--- src/rtl/fifo_ptr_pkg.sv ---
// fifo_ptr_pkg: shared helpers for async-FIFO Gray pointer encode/decode.
package fifo_ptr_pkg;
  localparam int MIN_SYNC_STAGES = 2;
  // Operands are zero-extended to 32 bits, so the upper bits never disturb the prefix XOR.
  function automatic logic [31:0] gray2bin(input logic [31:0] g);
    logic [31:0] b;
    b = g;
    for (int i = 30; i >= 0; i--) b[i] = b[i+1] ^ g[i];
    return b;
  endfunction
  function automatic logic onehot_or_zero(input logic [31:0] x);
    return (x & (x - 32'd1)) == 32'd0;
  endfunction
endpackage

--- src/rtl/gray2bin.sv ---
// gray2bin: combinational Gray-to-binary decoder, inverse of the pointer encoder.
module gray2bin #(
  parameter int WIDTH = 4
) (
  input  logic [WIDTH-1:0] gray,
  output logic [WIDTH-1:0] bin
);
  assign bin = WIDTH'(fifo_ptr_pkg::gray2bin(32'(gray)));
endmodule

--- src/rtl/gray_ptr_decoder.sv ---
// gray_ptr_decoder: synchronizes a remote Gray pointer, decodes it, flags multi-bit
// jumps and derives level/empty/full against the local binary pointer.
module gray_ptr_decoder
  import fifo_ptr_pkg::*;
#(
  parameter int WIDTH       = 4,
  parameter int SYNC_STAGES = 2
) (
  input  logic             clk,
  input  logic             rst_n,
  input  logic [WIDTH-1:0] gray_in,
  input  logic [WIDTH-1:0] local_bin,
  input  logic             err_clr,
  output logic [WIDTH-1:0] bin_out,
  output logic             bin_upd,
  output logic [WIDTH-1:0] level,
  output logic             empty,
  output logic             full,
  output logic             err_multibit
);
  localparam logic [WIDTH-1:0] HALF = {1'b1, {(WIDTH-1){1'b0}}};
  if (SYNC_STAGES < MIN_SYNC_STAGES || WIDTH < 2) begin : g_bad_params
    $error("gray_ptr_decoder: WIDTH and SYNC_STAGES must both be at least 2");
  end
  logic [WIDTH-1:0] sync_q [SYNC_STAGES];
  logic [WIDTH-1:0] sync_g, prev_g, dec;
  assign sync_g = sync_q[SYNC_STAGES-1];
  gray2bin #(.WIDTH(WIDTH)) u_dec (.gray(sync_g), .bin(dec));
  always_ff @(posedge clk or negedge rst_n) begin
    if (!rst_n) begin
      for (int i = 0; i < SYNC_STAGES; i++) sync_q[i] <= '0;
      prev_g       <= '0;
      bin_out      <= '0;
      bin_upd      <= 1'b0;
      err_multibit <= 1'b0;
    end else begin
      sync_q[0] <= gray_in;
      for (int i = 1; i < SYNC_STAGES; i++) sync_q[i] <= sync_q[i-1];
      prev_g  <= sync_g;
      bin_out <= dec;
      bin_upd <= sync_g != prev_g;
      // A detected jump wins over a simultaneous clear so no error is ever lost.
      if (!onehot_or_zero(32'(sync_g ^ prev_g))) err_multibit <= 1'b1;
      else if (err_clr) err_multibit <= 1'b0;
    end
  end
  assign level = bin_out - local_bin;
  assign empty = level == '0;
  assign full  = level == HALF;
endmodule

--- config.mk ---
export PLATFORM = asap7
export DESIGN_NAME = gray_ptr_decoder
export DESIGN_NICKNAME = d
export VERILOG_FILES = /design/src/rtl/fifo_ptr_pkg.sv /design/src/rtl/gray2bin.sv /design/src/rtl/gray_ptr_decoder.sv
export SDC_FILE = /design/constraint.sdc
export NUM_CORES = 1
export LEC_CHECK = 0
export BUFFER_PORTS_ARGS = -buffer_cell BUFx2_ASAP7_75t_R
export CORE_ASPECT_RATIO = 0.6
export CORE_MARGIN = 2.5
export CORE_UTILIZATION = 40
export CORNER = TC
export CTS_BUF_LIST = BUFx8_ASAP7_75t_R
export DETAILED_ROUTE_END_ITERATION = 6
export GPL_ROUTABILITY_DRIVEN = 0
export PLACE_DENSITY = 0.62
export SETUP_SLACK_MARGIN = 15.0
export SLEW_MARGIN = 15
export SYNTH_ARGS = -nofsm -noshare
export SYNTH_HDL_FRONTEND = slang
export SYNTH_SLANG_ARGS = --single-unit
--- constraint.sdc ---
# times in ps, capacitances in fF
create_clock -name clk -period 280 [get_ports clk]
set_input_delay 28 -clock clk [delete_from_list [all_inputs] [get_ports clk]]
set_output_delay 28 -clock clk [all_outputs]
set_load 1 [all_outputs]
After elaboration in Yosys (flattened, before gate mapping)
Index checks and enable logic that the tools add are counted.
W data, S select, Z words.
{"block": "classes", "n_addsub": 2, "eq_ne": 3, "n_mux": 2, "n_bitwise": 5, "n_reduce_logical": 2}
{"operator": "$and A4 B32 Y32", "count": 1}
{"operator": "$logic_not A32 Y1", "count": 1}
{"operator": "$sub A4 B1 Y5 const B", "count": 1}
{"operator": "$eq A4 B4 Y1 const B", "count": 1}
{"operator": "$logic_not A4 Y1", "count": 1}
{"operator": "$ne A4 B4 Y1", "count": 1}
{"operator": "$sub A4 B4 Y4", "count": 1}
{"operator": "$xor A4 B4 Y4", "count": 1}
{"operator": "$xor A1 B1 Y1", "count": 3}
{"operator": "$mux W1", "count": 2}
{"operator": "$ne A2 B2 Y1 const B", "count": 1}
{"block": "totals", "regBits": 18, "input_bits": 11, "output_inout_bits": 12, "elab_cells": 20}

Depth between registers and ports, before layout
Gate-level depths: netlist of run 1.
{"block": "logic_depth", "word_depth": 5, "depth_mapped": 6, "ltp_nobuf": 6}

By module
From an unflattened synthesis of run 1, not the netlist that was laid out.
{"block": "unflattened", "hier_cells": 67, "area_unflattened_um2": 11.737}
{"module": "gray_ptr_decoder", "n_inst": 1, "cells_each": 62, "area_each_um2": 10.993, "seq_area_each_um2": 6.823}
{"module": "gray2bin", "n_inst": 1, "cells_each": 5, "area_each_um2": 0.744, "seq_area_each_um2": 0.000}

Worst setup path after synthesis of run 1
No wires, ideal clock.
{"block": "synth_timing", "kind": "reg-to-output", "startpoint": "register bin_out[1]", "endpoint": "output port full", "t_arrival_ps": 220.0, "required_ps": 252.0, "slack_ps": 32.0, "stages_incl_launch_ff": 6, "path_buffers": 0, "cell_sequence": "DFFASRHQNx1 -> INVx1 -> FAx1 -> XNOR2x2 -> XNOR2x2 -> AND4x2"}
{"block": "synth_between", "elab_chain_cells": 2}
{"element": "from (decl)", "line": "gray_ptr_decoder.sv:14", "source": "output logic [WIDTH-1:0] bin_out,"}
{"element": "from (signal assigned)", "line": "gray_ptr_decoder.sv:33", "source": "bin_out <= '0;"}
{"element": "from (signal assigned)", "line": "gray_ptr_decoder.sv:40", "source": "bin_out <= dec;"}
{"element": "$sub A4 B4 Y4", "line": "gray_ptr_decoder.sv:47", "source": "assign level = bin_out - local_bin;"}
{"element": "$eq A4 B4 Y1", "line": "gray_ptr_decoder.sv:49", "source": "assign full = level == HALF;"}
{"element": "to (decl)", "line": "gray_ptr_decoder.sv:18", "source": "output logic full,"}
No other way between the ends.

Worst setup path in the final report of run 1
{"block": "layout_timing", "startpoint": "register bin_out[0]", "endpoint": "output port full"}
The elaborated chain is that of the path after synthesis.

==> flow_summary.ini, run 1 <==
[grt]
grt_usage_pct = 2.46
grt_pass1_vias = 602
grt-ovfl-total = 0
grt_pass1_wl_um = 308
grt_max_degree = 18

[run_status]
status = complete, but fails checks
violations = setup timing

[drt]
routed_wl_um = 207
vias = 652
vias_per_cell = 4.50
firstDrtPassIters = 2
wl_per_cell_um = 1.43
drc = 0
drt_iter0_drc = 9
ant_nets = 0

[sta]
setup_tns_ps = -66.6
fin_hold_ws_ps = 1.75
finClkSkew_ps = 1.39
worstMarginPinSlew_ps = 76.8
finalSetupViolations = 4
fin_crit_ps = 312
clock.fmax_mhz = 3200
slew_viol_final = 0
slew_headroom_pct = 76.0
fin_crit_sh_pct = 112
worst_slack_ps = -32.4
hold_violations = 0
rsz0062_at_grt = true

[synthesis]
yosysUniqueCellTypes = 18
synth_common_cells = 19 x INVx1, 17 x DFFASRHQNx1, 8 x XOR2x2
synth_top_area_share_pct = 57.9
yosysMostFrequentCell = INVx1
ys.flop_type = DFFASRHQNx1
async_reset_ff_share_pct = 100
synth_area_leaders = DFFASRHQNx1 58%, XOR2x2 12%, INVx1 7.5%, XNOR2x2 7.2%, FAx1 1.8%
ys_warn_count = 1
synth_cells = 65
synth_seq_cells = 17
yosysTopAreaCell = DFFASRHQNx1
synth.avg_cell_area_um2 = 0.171
yosysSeqAreaShare_pct = 57.9
syn_area_um2 = 11.1

[cts]
tritoncts = done
clk_latency_ps = 44
cts_made_buffers = 3
clock_path_buffers = 2
clockRootBuffer = BUFx8
clkSlewWorstSetupHoldPaths_ps = 15
cts_sinks = 17
h-tree-depth = 1

[worst_hold_path]
hold_class = primary input to register
min_to = sync_q[6]
hp-start = gray_in[2]
whs_path_depth = 2

[power]
ir_drop_v = 0.00210
power.density_mw_per_mm2 = 12200
total_power_mw = 0.191
p_leak_nw = 9.88

[worst_setup_path]
crit_path_end_kind = output port
crit_fanout = 3
r2r-end = bin_out[0]
startpoint_type = register
worstPathArrival_ps = 284
cp.required_ps = 252
reg2reg_from = sync_g[3]
reg2reg_depth = 3
r2r_setup_slack_ps = 83
critPathKind = register to output port
cp-startpoint = bin_out[0]

[placed_design]
port_buffers = 22
dp_slack_ps = 9.09
hpwlAfterDp_um = 168

[finish]
utilization_pct = 61.5
drive_above_1_share_pct = 48.7
areaGrowthSynthToFinish_pct = 41.1
num_antenna_cells = 0
final_nets = 130

[floorplan]
io_pins = 23
start_util_pct = 43.6
die_x_um = 11.8
rows = 14
dieArea_um2 = 107
core_region_area_um2 = 25.5
die_h_um = 9.09

[flow_run]
max_cap_violations = 0
==> power breakdown <==
part	leakage, nW	total (mW)	switching, mW	internal [mW]
registers	3.11	0.0683	0.00391	0.0643
clock network	0.819	0.0630	0.0249	0.0381
logic	5.95	0.0599	0.0256	0.0343
total	9.88	0.191	0.0544	0.137
==> cell usage in the layout (no fill, tap or decap), types with 2 or more instances in the layout <==
| cell type | instances |
|---|---|
| BUFx3 | 7 |
| XNOR2x2 | 5 |
| INVx1 | 18 |
| DFFASRHQNx1 | 17 |
| BUFx8 | 3 |
| TIEHIx1 | 17 |
| OR2x2 | 2 |
| BUFx2 | 26 |
| NAND2x1 | 2 |
| XOR2x2 | 8 |
==> worst max-delay path: stages, from the launching register on <==
cell and delay (ps):
DFFASRHQNx1 69, BUFx3 27, AND3x1 17, AO222x2 41
XNOR2x2 33, AND4x2 33, BUFx3 18
==> final cells by class <==
class,instances,area [µm²]
Fill cell,138,9.81
Sequential cell,17,6.44
Multi-Input combinational cell,27,3.73
Timing Repair Buffer,33,2.51
Inverter,19,0.846
Tap cell,28,0.816
Tie cell,17,0.744
Clock buffer,3,0.525
Clock inverter,1,0.0875
==> worst max path at each step <==
stage / endpoint / slack [ps] / cells past startpoint
3_3_place_gp: full / 13 / 6
2_1_floorplan: full / 32 / 5
3_5_place_dp: full / 9 / 6
4_1_cts: full / -29 / 6
5_1_grt: full / -40 / 6
6_report: full / -32 / 6
==> state kept, by name (all words and copies together) (netlist names) <==
| register | count |
|---|---|
| err_multibit | 1 |
| sync_q | 4 |
| sync_g | 4 |
| bin_out | 4 |
| bin_upd | 1 |
| prev_g | 3 |
==> per-layer routing <==
| metal | part of all wire, % | track usage (%) | vias up | wire [µm] |
|---|---|---|---|---|
| M7 | 0 | 0 | - | 0 |
| M6 | 0 | 0 | 0 | 0 |
| M5 | 4.3 | 0.996 | 0 | 9 |
| M4 | 13 | 2.26 | 12 | 27 |
| M3 | 44 | 4.37 | 28 | 91 |
| M2 | 38 | 4.58 | 338 | 79 |
| M1 | - | - | 274 | - |
==> kinds of logic (layout without fill, tap and decap cells) <==
logic type,after synthesis,after routing,synth area share [%]
AO/OA/AOI/OAI,4,4,4.59
XOR/XNOR,13,13,18.7
adder cells (fa/ha/maj),2,2,3.01
buffers and inverters,20,56,8.13
flip-flops,17,17,57.9
other,1,17,0.393
AND/OR/NAND/NOR,8,8,7.21
==> through the flow <==
stage	instances	instance area, µm²
detailed placement	130	14.2
global placement	130	14.2
floorplan	81	11.8
finish	145	15.7
CTS	142	15.4
global route	145	15.7
==> repair_timing <==
action,in CTS,in global routing
cloned,0,0
hold buffers,5,2
setup buffers,3,1
setup endpoints to repair,4,4
gates resized for setup,1,3
pin swaps,2,7
endpoints found under the hold margin,21,2
(Power assumes the default switching activity.)
==> run 2: changes to the inputs <==
--- a/config.mk
+++ b/config.mk
@@ -5,6 +5,7 @@
 export SDC_FILE = /design/constraint.sdc
 export NUM_CORES = 1
 export LEC_CHECK = 0
+export ABC_AREA = 1
 export BUFFER_PORTS_ARGS = -buffer_cell BUFx2_ASAP7_75t_R
 export CORE_ASPECT_RATIO = 0.6
 export CORE_MARGIN = 2.5
==> constraint.sdc (replaced) <==
# times in ps, capacitances in fF
create_clock -name clk -period 340 [get_ports clk]
set_input_delay 34 -clock clk [delete_from_list [all_inputs] [get_ports clk]]
set_output_delay 34 -clock clk [all_outputs]
set_load 1 [all_outputs]
==> flow_summary.ini, run 2 <==
[run_status]
status = complete, no violations

[sta]
slew_viol_final = 0
fin_crit_ps = 302
fin_crit_sh_pct = 89.0
finClkSkew_ps = 1.72
worstMarginPinSlew_ps = 74.0
slew_headroom_pct = 76.9
setup_tns_ps = 0
finalSetupViolations = 0
hold_violations = 0
clock.fmax_mhz = 3310
rsz0062_at_grt = false

[drt]
firstDrtPassIters = 2
drt_iter0_drc = 3
ant_nets = 0
vias = 677
routed_wl_um = 197
drc = 0
dr_wl_m4_um = 23
wl_per_cell_um = 1.30
vias_per_cell = 4.48
wl_m2_um = 72
wl_m3_um = 86

[synthesis]
synth.avg_cell_area_um2 = 0.161
async_reset_ff_share_pct = 100
syn_area_um2 = 12.1
ys_warn_count = 1
synth_cells = 75
yosysTopAreaCell = DFFASRHQNx1
yosysMostFrequentCell = INVx1
yosysUniqueCellTypes = 16
yosysSeqAreaShare_pct = 53.3
synth_common_cells = 20 x INVx1, 17 x DFFASRHQNx1, 10 x XOR2x2
synth_seq_cells = 17
synth_top_area_share_pct = 53.3
synth_area_leaders = DFFASRHQNx1 53%, XOR2x2 13%, INVx1 7.2%, NAND2x1 5.8%, NAND3x1 5.3%
ys.flop_type = DFFASRHQNx1

[power]
combPwrFrac_pct = 30.2
internal_power_mw = 0.107
switchingPower_mw = 0.0493
p_leak_nw = 9.59
power.density_mw_per_mm2 = 9660
ir_drop_v = 0.00272
clockPowerShare_pct = 33.7
swShare_pct = 31.6
sequentialPowerShare_pct = 36.1

[finish]
drive_above_1_share_pct = 35.5
areaGrowthSynthToFinish_pct = 33.8
num_antenna_cells = 0
fill_cells = 159
final_nets = 134
final_cell_mix = 27 x BUFx2, 20 x INVx1, 17 x DFFASRHQNx1, 17 x TIEHIx1, 10 x XOR2x2
fin_area_um2 = 16.2
stdcell_count = 151
final_common_cell = BUFx2

[floorplan]
io_pins = 23
core_region_area_um2 = 28.4
die_x_um = 12.1
rows = 15
start_util_pct = 42.5
dieArea_um2 = 112
die_h_um = 9.26

[grt]
grt-ovfl-total = 0
grt_max_degree = 18
grt_pass1_wl_um = 334
grt_usage_pct = 2.35
grt_pass1_vias = 679

[cts]
h-tree-depth = 1
clk_latency_ps = 44
cts_made_buffers = 3
clkSlewWorstSetupHoldPaths_ps = 15
tritoncts = done
cts_sinks = 17
clock_path_buffers = 2
clockRootBuffer = BUFx8
postCtsSetupBuffers = 0

[worst_setup_path]
cp.required_ps = 306
crit_fanout = 3
r2r_setup_slack_ps = 157
reg2reg_from = sync_g[3]
crit_path_end_kind = output port
critPathKind = register to output port
r2r-end = bin_out[0]
reg2reg_depth = 3
startpoint_type = register
worstPathArrival_ps = 268

[placed_design]
dpl-instance-area_um2 = 15.2
hpwlAfterDp_um = 174
dp.cells = 142
port_buffers = 22

[worst_hold_path]
min_to = sync_q[6]
hold_class = primary input to register
hp-start = gray_in[2]
whs_path_depth = 2

[flow_run]
max_cap_violations = 0
run 2: changes by cell type after synthesis, moves of 2 or more:
cell / change
NAND2x1: +6
NAND3x1: +4
XNOR2x2: -4
XOR2x2: +2
AOI21x1: +2
NOR2x1: +3
OAI21x1: +3
run 2: routing by layer:
| layer | GRT usage (%) | vias up | share of wire (%) |
|---|---|---|---|
| M1 | - | 285 | - |
| M2 | 4.47 | 347 | 37 |
| M3 | 4.14 | 30 | 44 |
| M4 | 2.00 | 15 | 12 |
| M5 | 1.02 | 0 | 7.6 |
| M6 | 0 | 0 | 0 |
| M7 | 0 | - | 0 |
run 2: layout make-up:
cell class	instances	area, µm²	area share [%]
well taps	30	0.875	5.41
multi-input cells	36	4.65	28.8
clock buffers	3	0.525	3.25
tie cells	17	0.744	4.60
flip-flops and latches	17	6.44	39.9
clock inverters	1	0.0875	0.541
repair buffers	27	1.97	12.2
inverters	20	0.875	5.41
run 2: power by group through the flow:
stage / clock, mW / combinational [mW] / sequential [mW]
2_1_floorplan: 0 / 0.0330 / 0.0571
3_3_place_gp: 0 / 0.0467 / 0.0574
3_5_place_dp: 0 / 0.0471 / 0.0575
4_1_cts: 0.0533 / 0.0481 / 0.0564
5_1_grt: 0.0551 / 0.0505 / 0.0566
6_report: 0.0526 / 0.0472 / 0.0563
run 2: cell families (layout without fill, tap and decap cells):
logic type | count (synthesis) | after routing | share of synthesized area, %
buffers and inverters | 21 | 51 | 7.84
DFF | 17 | 17 | 53.3
and+or+nand+nor | 17 | 17 | 14.7
xor gates and xnor gates | 12 | 12 | 16.0
AOI/OAI and AO/OA | 6 | 6 | 6.03
adders and majority gates | 1 | 1 | 1.69
other | 1 | 17 | 0.362
run 2: critical path, stage by stage (launching register included):
cell and delay (ps):
DFFASRHQNx1 69, NAND2x1 33, FAx1 29, XOR2x2 43
NAND2x1 15, AOI21x1 14, BUFx2 20
run 2: worst max path at each step:
stage | start | endpoint | slack [ps] | cells past startpoint
2_1_floorplan | bin_out[0] | empty | 115 | 5
3_3_place_gp | bin_out[0] | empty | 90 | 6
3_5_place_dp | bin_out[0] | empty | 85 | 6
4_1_cts | bin_out[0] | empty | 35 | 6
5_1_grt | bin_out[0] | empty | 26 | 6
6_report | bin_out[0] | empty | 38 | 6
run 2: metrics by stage:
stage | power [mW] | utilization [%] | setup slack [ps] | hold slack (ps)
5_1_grt | 0.162 | 56.9 | 26.1 | 6.61
4_1_cts | 0.158 | 56.9 | 35.2 | 6.66
2_1_floorplan | 0.0902 | - | 115 | 12.8
3_5_place_dp | 0.105 | 53.4 | 85.2 | 39.5
3_3_place_gp | 0.104 | 53.4 | 90.5 | 39.4
6_report | 0.156 | 56.9 | 37.6 | 7.35
run 2: timing repair:
item,CTS,global route
endpoints found under the setup margin,0,0
endpoints found under the hold margin,21,0
hold buffers,5,0
resized for setup,0,0
==> run 3: changes to the inputs <==
--- a/config.mk
+++ b/config.mk
@@ -14,7 +14,7 @@
 export CTS_BUF_LIST = BUFx8_ASAP7_75t_R
 export DETAILED_ROUTE_END_ITERATION = 6
 export GPL_ROUTABILITY_DRIVEN = 0
-export PLACE_DENSITY = 0.62
+export PLACE_DENSITY_LB_ADDON = 0.12
 export SETUP_SLACK_MARGIN = 15.0
 export SLEW_MARGIN = 15
 export SYNTH_ARGS = -nofsm -noshare
==> flow_summary.ini, run 3 (synthesized netlist as in run 2, its figures left out) <==
[power]
combPwrFrac_pct = 30.8
sequentialPowerShare_pct = 36.7
internal_power_mw = 0.106
power.density_mw_per_mm2 = 9520
switchingPower_mw = 0.0475
p_leak_nw = 9.54
ir_drop_v = 0.00190
swShare_pct = 30.9
clockPowerShare_pct = 32.5

[sta]
setup_tns_ps = 0
rsz0062_at_grt = false
slew_viol_final = 0
slew_headroom_pct = 77.2
fin_crit_sh_pct = 89.0
worst_slack_ps = 37.3
worstMarginPinSlew_ps = 73.1
fin_hold_ws_ps = 7.85
finClkSkew_ps = 1.49
fin_crit_ps = 303
hold_violations = 0
clock.fmax_mhz = 3300
finalSetupViolations = 0

[finish]
final_common_cell = BUFx2
final_cell_mix = 27 x BUFx2, 20 x INVx1, 17 x DFFASRHQNx1, 17 x TIEHIx1, 10 x XOR2x2
multi_input_area_um2 = 4.65
final_nets = 134
drive_above_1_share_pct = 35.5
stdcell_count = 151
fin_area_um2 = 16.1
num_antenna_cells = 0
ff_latch_area_um2 = 6.44
fill_cells = 168
areaGrowthSynthToFinish_pct = 33.5

[worst_setup_path]
cp_slowest_cell = DFFASRHQNx1
startpoint_type = register
critPathKind = register to output port
crit_path_end_kind = output port
worstPathArrival_ps = 269
slowest_delay_ps = 68
cp.required_ps = 306
critPathMostFrequentCell = NAND2x1
crit_family = flip-flops
reg2reg_depth = 3
path_depth = 6
worst-path-buf-inv = 1
crit_fanout = 3
crit_chain = NAND2x1 > FAx1 > XOR2x2 > NAND2x1 > AOI21x1 > BUFx2

[cts]
postCtsSetupBuffers = 0
cts_sinks = 17
cts.hold.buffers_added = 5
clk_latency_ps = 44
clock_path_buffers = 2
clockRootBuffer = BUFx8
cts_resized = 0
clkSlewWorstSetupHoldPaths_ps = 14
tritoncts = done
cts_made_buffers = 3
h-tree-depth = 1

[floorplan]
dieArea_um2 = 112
start_util_pct = 42.5
rows = 15
core_region_area_um2 = 28.4
die_x_um = 12.1
die_h_um = 9.26
io_pins = 23

[drt]
firstDrtPassIters = 2
drc = 0
vias_per_cell = 4.77
ant_nets = 0
vias = 721
wl_per_cell_um = 1.34
routed_wl_um = 202
drt_iter0_drc = 8

[placed_design]
hpwlAfterDp_um = 175
dp_slack_ps = 82.3
dpl-instance-area_um2 = 15.2
dp.cells = 142
port_buffers = 22

[run_status]
status = complete, no violations

[grt]
grt_pass1_wl_um = 340
grt_max_degree = 18
grt_pass1_vias = 736
grt-ovfl-total = 0
grt_usage_pct = 2.46

[worst_hold_path]
hold_class = primary input to register
whs_path_depth = 2

[flow_run]
max_cap_violations = 0
run 3: worst reg2reg max path: cells and delay by family (launching register included):
kind / cells / stage delay [ps]
xor+xnor: 3 / 97
flops: 1 / 71
run 3: metal layers:
layer	vias up	wire length (µm)	share of wire, %	global-route usage, %
M5	0	18	8.9	1.34
M3	32	93	46	4.44
M4	19	18	8.9	1.75
M1	285	-	-	-
M2	385	72	36	4.65
M6	0	0	0	0
M7	-	0	0	0
run 3: layout make-up:
| cell class | instances | share of cell area, % |
|---|---|---|
| clock inverter | 1 | 0.361 |
| sequential | 17 | 39.9 |
| tie | 17 | 4.61 |
| clock buffer | 3 | 3.25 |
| timing repair buffer | 27 | 12.2 |
| inverter | 20 | 5.42 |
| tap | 30 | 5.42 |
| multi-input combinational | 36 | 28.8 |
run 3: worst paths after layout:
path	end	slack, ps	start
max	empty	37	bin_out[0]
min	sync_q[6]	8	gray_in[2]
max reg2reg	bin_out[0]	156	sync_g[2]
min reg2reg	sync_g[1]	46	sync_q[5]
max in group asynchronous	bin_out[3]	309	rst_n
min in group asynchronous	sync_q[4]	12	rst_n
run 3: metrics by stage:
stage | utilization [%] | power [mW]
global placement | 53.4 | 0.104
finish | 56.8 | 0.154
global route | 56.8 | 0.161
floorplan | - | 0.0902
CTS | 56.8 | 0.156
detailed placement | 53.4 | 0.105
run 3: power groups by stage:
stage	registers [mW]	logic (mW)	clock network, mW
6_report	0.0564	0.0473	0.0500
2_1_floorplan	0.0571	0.0330	0
4_1_cts	0.0565	0.0484	0.0509
3_5_place_dp	0.0574	0.0473	0
3_3_place_gp	0.0574	0.0469	0
5_1_grt	0.0567	0.0508	0.0530
